--- config.mk ---
export PLATFORM = ihp-sg13g2
export DESIGN_NAME = compress_scheduler
export DESIGN_NICKNAME = d
export VERILOG_FILES = /design/src/rtl/compress_scheduler.sv
export SDC_FILE = /design/constraint.sdc
export NUM_CORES = 1
export LEC_CHECK = 0
export BUFFER_PORTS_ARGS = -buffer_cell sg13g2_buf_2
export CORE_AREA = 20 20 154 157
export CTS_BUF_LIST = sg13g2_buf_4 sg13g2_buf_8
export CTS_CLUSTER_DIAMETER = 60
export CTS_CLUSTER_SIZE = 5
export DETAILED_ROUTE_END_ITERATION = 8
export DIE_AREA = 0 0 174 177
export PLACE_DENSITY = 0.88
export SLEW_MARGIN = 20
export SYNTH_ARGS = -nofsm -noshare
export SYNTH_HDL_FRONTEND = slang
export SYNTH_SLANG_ARGS = --single-unit
--- constraint.sdc ---
create_clock -name SYS_CLK -period 1.2 [get_ports SYS_CLK]
set_input_delay 0.12 -clock SYS_CLK [delete_from_list [all_inputs] [get_ports SYS_CLK]]
set_output_delay 0.12 -clock SYS_CLK [all_outputs]
set_load 0.02 [all_outputs]
--- src/rtl/compress_scheduler.sv ---
// Compression job sequencer: streams one sketch row from memory into the selected
// engines through a 2-entry skid buffer, then waits for engine completion or timeout.
module compress_scheduler #(
  parameter int unsigned NUM_COUNTER = 10,
  parameter int unsigned ADDR_W      = 4,
  parameter int unsigned TIMEOUT     = 64
) (
  input  logic              SYS_CLK,
  input  logic              RESET,
  input  logic              Start,
  input  logic [1:0]        Mode,
  output logic              Busy,
  output logic              Mem_Rd_En,
  output logic [ADDR_W-1:0] Mem_Rd_Addr,
  input  logic [31:0]       Mem_Rd_Data,
  output logic [31:0]       Counter,
  output logic              Counter_Valid,
  input  logic              Counter_Ready,
  output logic              Last,
  output logic              Te_En,
  output logic              Ss_En,
  input  logic              Te_Done,
  input  logic              Ss_Done,
  input  logic              Flag_TowerEncoding,
  input  logic              Flag_SketchSensing,
  output logic              Done,
  output logic [1:0]        Result,
  output logic              Error
);

  localparam logic [1:0] StIdle   = 2'd0;
  localparam logic [1:0] StStream = 2'd1;
  localparam logic [1:0] StWait   = 2'd2;
  localparam logic [1:0] StReport = 2'd3;

  localparam int unsigned IdxW = ADDR_W + 1;
  localparam int unsigned TmW  = $clog2(TIMEOUT + 1);

  localparam logic [IdxW-1:0] NumCnt  = IdxW'(NUM_COUNTER);
  localparam logic [IdxW-1:0] LastIdx = IdxW'(NUM_COUNTER - 1);
  localparam logic [TmW-1:0]  TmLast  = TmW'(TIMEOUT - 1);

  logic [1:0]      state_q, state_d;
  logic [IdxW-1:0] rd_idx_q, rd_idx_d;
  logic [IdxW-1:0] out_idx_q, out_idx_d;
  logic            rd_pend_q;
  logic [31:0]     buf0_q, buf0_d;
  logic [31:0]     buf1_q, buf1_d;
  logic [1:0]      buf_cnt_q, buf_cnt_d;
  logic [TmW-1:0]  tmr_q, tmr_d;
  logic            te_en_q, te_en_d;
  logic            ss_en_q, ss_en_d;
  logic            te_seen_q, te_seen_d;
  logic            ss_seen_q, ss_seen_d;
  logic            te_flag_q, te_flag_d;
  logic            ss_flag_q, ss_flag_d;
  logic [1:0]      result_q, result_d;
  logic            error_q, error_d;

  logic            in_stream;
  logic            accept;
  logic [2:0]      occ;
  logic            track_done;
  logic            te_hit;
  logic            ss_hit;
  logic            all_done;

  assign in_stream     = (state_q == StStream);
  assign Counter_Valid = in_stream && (buf_cnt_q != 2'd0);
  assign accept        = Counter_Valid && Counter_Ready;

  // Occupancy after this cycle's accept; a new read may only bring it to 2.
  assign occ       = {1'b0, buf_cnt_q} + {2'b00, rd_pend_q} - {2'b00, accept};
  assign Mem_Rd_En = in_stream && (rd_idx_q < NumCnt) && (occ <= 3'd1);

  assign Mem_Rd_Addr = rd_idx_q[ADDR_W-1:0];
  assign Counter     = Counter_Valid ? buf0_q : 32'd0;
  assign Last        = Counter_Valid && (out_idx_q == LastIdx);

  assign Busy   = (state_q != StIdle);
  assign Done   = (state_q == StReport);
  assign Te_En  = te_en_q;
  assign Ss_En  = ss_en_q;
  assign Result = result_q;
  assign Error  = error_q;

  assign track_done = (state_q == StStream) || (state_q == StWait);
  assign te_hit     = track_done && te_en_q && Te_Done && !te_seen_q;
  assign ss_hit     = track_done && ss_en_q && Ss_Done && !ss_seen_q;
  assign all_done   = (!te_en_q || te_seen_q || te_hit) && (!ss_en_q || ss_seen_q || ss_hit);

  // Skid buffer: pop shifts entry 1 forward, returning read data lands behind the head.
  always_comb begin
    buf0_d    = buf0_q;
    buf1_d    = buf1_q;
    buf_cnt_d = buf_cnt_q;
    if (accept) begin
      buf0_d    = buf1_q;
      buf_cnt_d = buf_cnt_q - 2'd1;
    end
    if (rd_pend_q) begin
      if (buf_cnt_d == 2'd0) begin
        buf0_d = Mem_Rd_Data;
      end else begin
        buf1_d = Mem_Rd_Data;
      end
      buf_cnt_d = buf_cnt_d + 2'd1;
    end
  end

  always_comb begin
    state_d   = state_q;
    rd_idx_d  = rd_idx_q;
    out_idx_d = out_idx_q;
    tmr_d     = tmr_q;
    te_en_d   = te_en_q;
    ss_en_d   = ss_en_q;
    te_seen_d = te_seen_q;
    ss_seen_d = ss_seen_q;
    te_flag_d = te_flag_q;
    ss_flag_d = ss_flag_q;
    result_d  = result_q;
    error_d   = error_q;

    if (te_hit) begin
      te_seen_d = 1'b1;
      te_flag_d = Flag_TowerEncoding;
    end
    if (ss_hit) begin
      ss_seen_d = 1'b1;
      ss_flag_d = Flag_SketchSensing;
    end

    case (state_q)
      StIdle: begin
        if (Start) begin
          rd_idx_d  = '0;
          out_idx_d = '0;
          tmr_d     = '0;
          te_seen_d = 1'b0;
          ss_seen_d = 1'b0;
          te_flag_d = 1'b0;
          ss_flag_d = 1'b0;
          result_d  = 2'b00;
          if (Mode != 2'b00) begin
            state_d = StStream;
            te_en_d = Mode[0];
            ss_en_d = Mode[1];
            error_d = 1'b0;
          end else begin
            state_d = StReport;
            te_en_d = 1'b0;
            ss_en_d = 1'b0;
            error_d = 1'b1;
          end
        end
      end
      StStream: begin
        if (Mem_Rd_En) begin
          rd_idx_d = rd_idx_q + 1'b1;
        end
        if (accept) begin
          out_idx_d = out_idx_q + 1'b1;
          if (Last) begin
            state_d = StWait;
            tmr_d   = '0;
          end
        end
      end
      StWait: begin
        // Completion is checked first so it wins a tie with the timeout.
        if (all_done) begin
          state_d  = StReport;
          error_d  = 1'b0;
          result_d = {ss_flag_d, te_flag_d};
        end else if (tmr_q == TmLast) begin
          state_d  = StReport;
          error_d  = 1'b1;
          result_d = {ss_flag_d, te_flag_d};
        end else begin
          tmr_d = tmr_q + 1'b1;
        end
      end
      default: begin
        state_d = StIdle;
        te_en_d = 1'b0;
        ss_en_d = 1'b0;
      end
    endcase
  end

  always_ff @(posedge SYS_CLK) begin
    if (RESET) begin
      state_q   <= StIdle;
      rd_idx_q  <= '0;
      out_idx_q <= '0;
      rd_pend_q <= 1'b0;
      buf0_q    <= '0;
      buf1_q    <= '0;
      buf_cnt_q <= 2'd0;
      tmr_q     <= '0;
      te_en_q   <= 1'b0;
      ss_en_q   <= 1'b0;
      te_seen_q <= 1'b0;
      ss_seen_q <= 1'b0;
      te_flag_q <= 1'b0;
      ss_flag_q <= 1'b0;
      result_q  <= 2'b00;
      error_q   <= 1'b0;
    end else begin
      state_q   <= state_d;
      rd_idx_q  <= rd_idx_d;
      out_idx_q <= out_idx_d;
      rd_pend_q <= Mem_Rd_En;
      buf0_q    <= buf0_d;
      buf1_q    <= buf1_d;
      buf_cnt_q <= buf_cnt_d;
      tmr_q     <= tmr_d;
      te_en_q   <= te_en_d;
      ss_en_q   <= ss_en_d;
      te_seen_q <= te_seen_d;
      ss_seen_q <= ss_seen_d;
      te_flag_q <= te_flag_d;
      ss_flag_q <= ss_flag_d;
      result_q  <= result_d;
      error_q   <= error_d;
    end
  end

endmodule

==> results of run 1 <==
-- how the worst max path moves through the flow --
stage | to | cells past startpoint | start
floorplan | rd_idx_q[2] | 6 | state_q[0]
global placement | tmr_q[4] | 7 | state_q[1]
detailed placement | buf1_q[10] | 6 | state_q[1]
CTS | Counter[10] | 7 | state_q[1]
global route | tmr_q[4] | 9 | state_q[1]
finish | tmr_q[2] | 9 | state_q[1]
-- worst min-delay path: cells and delay by family --
kind                   cells  cell delay, ps
buffers and inverters      1              70
AO/OA/AOI/OAI              2             110
AND/OR/NAND/NOR            1              60
-- Yosys cell counts --
cell	instances	area (sq um)
dfrbpq_1	95	4650
nand2_1	73	530
and2_1	70	635
a21oi_1	57	517
nor2_1	51	370
buf_1	41	298
nor3_1	40	363
a221oi_1	36	523
o21ai_1	20	181
nor2b_1	15	136
inv_1	13	70.8
buf_2	11	99.8
nand2b_1	11	99.8
nand3_1	8	72.6
a22oi_1	7	75.9
nand3b_1	6	76.2
mux2_1	4	72.6
nand4_1	4	43.5
xnor2_1	4	58.1
or2_1	3	27.2
a21o_1	2	25.4
and3_1	2	25.4
nor4_1	2	21.8
xor2_1	2	29.0
and4_1	1	14.5
buf_16	1	45.4
buf_8	1	23.6
nor2_2	1	10.9
nor2b_2	1	12.7
or4_1	1	14.5
tiehi	1	7.26
-- per-layer routing --
metal	wire, microns	vias up	GRT usage
Metal3	9890	527	0.124
Metal2	14000	2761	0.273
Metal1	-	2619	-
Metal4	4070	2	0.00553
Metal5	6	-	0
-- power groups by stage --
stage,combinational [W],clock [W],sequential [W]
after floorplan,0.000430,0,0.00454
after global placement,0.000655,0,0.00455
after detailed placement,0.000681,0,0.00456
after CTS,0.000843,0.00189,0.00451
after global routing,0.00109,0.00202,0.00453
final,0.00103,0.00191,0.00452
-- stage by stage --
stage	power (W)	std cells	TNS [ps]	cell area, sq um	hold WS, ps
floorplan	0.00497	678	0	9820	226
global placement	0.00521	805	0	11000	266
detailed placement	0.00524	805	-712	11000	286
CTS	0.00725	889	-7760	12600	4.66
global route	0.00763	908	-19400	13500	43.6
finish	0.00746	908	-13540	13500	62.7
-- area by class of cell --
type,count,area share
sequential,95,0.346
clock inverter,15,0.00606
timing repair buffer,252,0.256
multi-input combinational,421,0.306
tie,95,0.0511
clock buffer,17,0.0291
inverter,13,0.00538
-- sequential cells by signal, indices dropped and copies added, names as in the netlist, 2 cells and up --
register / cells
buf0_q: 32
tmr_q: 7
rd_idx_q: 5
state_q: 2
buf1_q: 32
out_idx_q: 5
Result: 2
buf_cnt_q: 2
-- what timing repair did --
item,4_1_cts,5_1_grt
hold buffers,32,0
setup buffers,20,21
pin swaps,27,42
setup endpoints to repair,92,130
hold endpoints to repair,59,0
resized for setup,59,102
-- cells by family (layout without fill, tap and decap cells) --
| logic type | Yosys count | count (layout) | synth area share |
|---|---|---|---|
| flops | 95 | 95 | 0.510 |
| other cells | 1 | 95 | 0.000795 |
| simple gates | 289 | 289 | 0.269 |
| mux | 4 | 4 | 0.00795 |
| compound gates | 122 | 122 | 0.145 |
| buf+inv | 67 | 297 | 0.0588 |
| xor+xnor | 6 | 6 | 0.00954 |
==> results.cfg, run 1 <==
[run]
drv_cap = 0

[global_route]
grt_max_degree = 17
grt_pass1_wl_microns = 34300
grt_pass1_vias = 5105
grtUsageTotal = 0.0956
antenna_found_initial = 0
globalRouteOverflowTotal = 0

[power]
p_int_w = 0.00599
peakVddDrop_v = 0.0144
p_comb_frac = 0.137
powerDensity_nw_per_um2 = 553
power.share.clock = 0.256
swShare = 0.197
pwr-share-seq = 0.606
p_leak_nw = 401
p_sw_w = 0.00147

[drt]
viasPerCell = 6.51
drt-total-wl_microns = 28000
wl_per_cell_microns = 30.8
drtIter0Drc = 500
final_antenna_net_count = 0
drc_errors = 0
first_pass_iters = 4
via_count = 5909

[final_layout]
seq_area_sq_um = 4660
drive_gt1_frac = 0.252
multi_input_area_sq_um = 4130
layout_common_cells = tiehi, dfrbpq_1, buf_2
layout_commonest_cell = tiehi
antennaDiodeCount = 0
areaGrowthSynthToFinish_pct = 47.6
n_fill_cell = 629
fin_nets = 937
final_core_util = 0.764

[die]
die_area_sq_um = 30800
initial_core_util = 0.517
pin_count = 88
die_x_microns = 174
core_sq_um = 17700
rows = 35
n_tap_cell = 0
die_h_microns = 177

[worst_hold_path]
hp-start = Mode[1]
worstHoldEndpoint = Error
worstHoldPathType = in2reg
holdPathStages = 4

[clock_tree]
cts_tree = built
cts_sinks = 95
cts_buffers = 17
cts.htree.levels = 4
cts-root-buf = buf_4
ctsLongestPathBuffers = 2
clk_pin_slew_ps = 40
clk_latency_ps = 340

[critical_path]
r2r_cells = 9
r2r_slack_ps = -290
critPathSlowestCell = dfrbpq_2
cp_num_buf_inv = 4
end_kind = flop
worstReg2RegEnd = tmr_q[2]
cpPeakStageDelay_ps = 190
start_kind = flop
path_max_fanout = 6
arrival_ps = 1700
cp_top_family = buffers and inverters
critPathKind = reg2reg
required_ps = 1410
cpMostUsedCell = buf_1
crit_chain = buf_8 > buf_1 > xnor2_1 > o21ai_1 > buf_1 > a221oi_1 > buf_2 > nor4_1 > a21o_1
rr_startpoint = state_q[1]

[yosys]
yosys_warnings = 1
ys_seq_area_frac = 0.510
postSynthAreaPerCell_sq_um = 15.6
ys_ff_latch = 95
synth_area_sq_um = 9130
synth_cell_types = 31
syn_inst = 584

[sta]
slew_headroom = 0.887
drv_fanout = 1
drv_slew = 0
rsz0062_at_grt = true
fmax_mhz = 670
period_minus_slack_ps = 1490
hold_viol = 0
tightestPinTransition_ps = 284
finalSetupViolations = 106
fin_crit_sh = 1.24
finalWorstSetupSlack_ps = -291
fin_worst_skew_ps = 7.30

[run_status]
violations = max-fanout violations, negative setup slack
status = complete, but fails checks

[place]
hpwl_microns = 15800
numPortBuffers = 87
dp_slack_ps = -42.2
place.gp.congestion = 0.522
Power figures use the tool's default switching activity.
==> run 2, diff against run 1 <==
--- a/config.mk
+++ b/config.mk
@@ -5,13 +5,14 @@
 export SDC_FILE = /design/constraint.sdc
 export NUM_CORES = 1
 export LEC_CHECK = 0
+export ABC_AREA = 1
 export BUFFER_PORTS_ARGS = -buffer_cell sg13g2_buf_2
-export CORE_AREA = 20 20 154 157
+export CORE_AREA = 20 20 153 156
 export CTS_BUF_LIST = sg13g2_buf_4 sg13g2_buf_8
 export CTS_CLUSTER_DIAMETER = 60
 export CTS_CLUSTER_SIZE = 5
 export DETAILED_ROUTE_END_ITERATION = 8
-export DIE_AREA = 0 0 174 177
+export DIE_AREA = 0 0 173 176
 export PLACE_DENSITY = 0.88
 export SLEW_MARGIN = 20
 export SYNTH_ARGS = -nofsm -noshare
==> run 2 against run 1 <==
Net effect: count of clock-buffer cells in the layout unchanged; sequential power rose by 13%; first-iteration DRC count down 10%; worst hold slack got worse by 7.3 ps; the flow still finishes with violations (max-fanout violations, negative setup slack); register-to-register slack worse by 30 ps; die area decreased by 1.1%; highest routed layer unchanged; via count decreased by 5.3%; sequential share of layout area up 0.26 points; clock skew grew 5.2 ps; total power grew 36%; final area is 0.89% lower.
==> results.cfg, run 2 <==
[run_status]
status = complete, but fails checks
violations = max-fanout violations, negative setup slack

[die]
n_tap_cell = 0
die_area_sq_um = 30400
core_sq_um = 17500
die_h_microns = 176
rows = 35
initial_core_util = 0.514
die_x_microns = 173
pin_count = 88

[power]
peakVddDrop_v = 0.0130
powerDensity_nw_per_um2 = 758
p_leak_nw = 388
pwr-share-seq = 0.502
p_comb_frac = 0.305
p_sw_w = 0.00265
power.share.clock = 0.193
p_int_w = 0.00748
swShare = 0.262

[yosys]
synth.area.top_cells = dfrbpq_1, o21ai_1, a21oi_1, inv_1, nand2_1
synth_comb_area_leader = compound AO/OA/AOI/OAI gates
synthFlopType = dfrbpq_1
synth_compound_area_frac = 0.196
yosysTopAreaCell = dfrbpq_1
synth_top_area_frac = 0.517
synthTopCellsByCount = o21ai_1, dfrbpq_1, inv_1, a21oi_1, nand2_1
yosysMostFrequentCell = o21ai_1
synth_area_sq_um = 9000
synth_cell_types = 26
synthMuxAreaShare = 0
yosys_warnings = 1
ys_seq_area_frac = 0.517
ys_ff_latch = 95
synth_xor_xnor_area_share = 0.00484
yosys.area_share.simple = 0.181
syn_inst = 620
postSynthAreaPerCell_sq_um = 14.5

[place]
dp_slack_ps = -206
place.gp.congestion = 0.547
hpwl_microns = 13900
numPortBuffers = 87

[sta]
fmax_mhz = 659
drv_fanout = 1
fin_worst_skew_ps = 12.5
finalWorstSetupSlack_ps = -318
fin_crit_sh = 1.26
hold_viol = 0
rsz0062_at_grt = true
period_minus_slack_ps = 1520
drv_slew = 0
slew_headroom = 0.923
finalSetupViolations = 120
tightestPinTransition_ps = 193
holdWs_ps = 55.5

[drt]
drt-total-wl_microns = 25500
via_count = 5598
viasPerCell = 5.78
drtIter0Drc = 448
drc_errors = 0
final_antenna_net_count = 0
wl_per_cell_microns = 26.3
first_pass_iters = 4

[clock_tree]
cts_tree = built
cts_buffers = 17
clk_latency_ps = 350
ctsLongestPathBuffers = 2
cts.htree.levels = 4
clk_pin_slew_ps = 40
cts-root-buf = buf_4
cts_sinks = 95

[critical_path]
end_kind = flop
critPathSlowestCell = dfrbpq_2
arrival_ps = 1710
start_kind = flop
required_ps = 1390
crit_chain = inv_2 > nand2_2 > nor2_2 > nand3_1 > buf_2 > nand2_2 > nand2b_1 > nor2_2 > buf_2 > buf_8 > buf_16 > o21ai_1 > a21oi_1
path_max_fanout = 8
critPathKind = reg2reg
cpPeakStageDelay_ps = 190

[global_route]
grtUsageTotal = 0.102
grt_pass1_wl_microns = 35600
antenna_found_initial = 0
globalRouteOverflowTotal = 0
grt_max_degree = 17
grt_pass1_vias = 5211

[final_layout]
antennaDiodeCount = 0
largest_registers = buf0_q (32), buf1_q (32), tmr_q (7)
layout_commonest_cell = buf_2
drive_gt1_frac = 0.241
areaGrowthSynthToFinish_pct = 48.4
fin_nets = 998
layout_common_cells = buf_2, o21ai_1, inv_1

[worst_hold_path]
worstHoldPathType = in2reg

[run]
drv_cap = 0
[run 2: cell count changes after synthesis, moves of 6 or more]
cell / previous run / this run
inv_1: 13 / 92
nand2_2: 0 / 6
nor2_1: 51 / 22
nand3_1: 8 / 25
a221oi_1: 36 / 0
a21oi_1: 57 / 85
nor2b_1: 15 / 45
nor3_1: 40 / 12
o21ai_1: 20 / 103
and2_1: 70 / 2
nand2_1: 73 / 65
nand3b_1: 6 / 0
buf_1: 41 / 25
[run 2: layer usage]
metal / vias to the layer above / track usage / wire length, microns
Metal1: 2663 / - / -
Metal2: 2579 / 0.288 / 13400
Metal3: 352 / 0.138 / 9280
Metal4: 4 / 0.00301 / 2820
Metal5: - / 0 / 4
[run 2: repair_timing]
| item | 4_1_cts | 5_1_grt |
|---|---|---|
| endpoints found under the hold margin | 47 | 0 |
| pin swaps | 20 | 18 |
| setup buffers | 39 | 12 |
| gates resized for setup | 103 | 48 |
| hold buffers | 35 | 0 |
| endpoints found under the setup margin | 108 | 127 |
[run 2: power groups by stage]
stage	combinational [W]	sequential (W)	clock (W)
final	0.00309	0.00509	0.00195
after global routing	0.00330	0.00512	0.00211
after CTS	0.00253	0.00506	0.00191
after detailed placement	0.00198	0.00510	0
after global placement	0.00191	0.00509	0
after floorplan	0.00138	0.00506	0
[run 2: area by class of cell]
type                            count  area [sq um]
Inverter                           93           524
Sequential cell                    95          4660
Multi-Input combinational cell    390          3640
Tie cell                           95           689
Fill cell                         663          4160
Clock buffer                       17           392
Timing Repair Buffer              264          3380
Clock inverter                     15          81.6
[run 2: cells by family (layout without fill, tap and decap cells)]
family,Yosys count,in the layout
flip-flops,95,95
AND/OR/NAND/NOR,194,194
XOR/XNOR,3,3
other,1,95
buffers and inverters,134,389
AO/OA/AOI/OAI,193,193
[run 2: metrics by stage]
step,area [sq um],util,power (W),setup TNS [ps],cells
final,13400,0.762,0.0101,-21930,969
after global routing,13400,0.762,0.0105,-31920,969
after CTS,13100,0.746,0.00950,-7000,964
after detailed placement,11000,0.627,0.00708,-3420,862
after global placement,11000,0.626,0.00700,-167,861
after floorplan,9760,-,0.00645,-3310,714
[run 2: worst paths after layout]
check | slack [ps] | cells past startpoint | startpoint | endpoint
hold reg to reg | 300 | 2 | buf1_q[25] | buf1_q[25]
setup reg to reg | -320 | 13 | state_q[1] | buf0_q[20]
setup / recovery | -320 | 13 | state_q[1] | buf0_q[20]
hold / removal | 60 | 3 | Flag_SketchSensing | ss_flag_q
[run 2: worst max-delay path: cells and delay by family (launching register included)]
kind            cells  cell delay, ps
simple gates        6             560
flops               1             190
buf+inv             5             440
compound gates      2             200
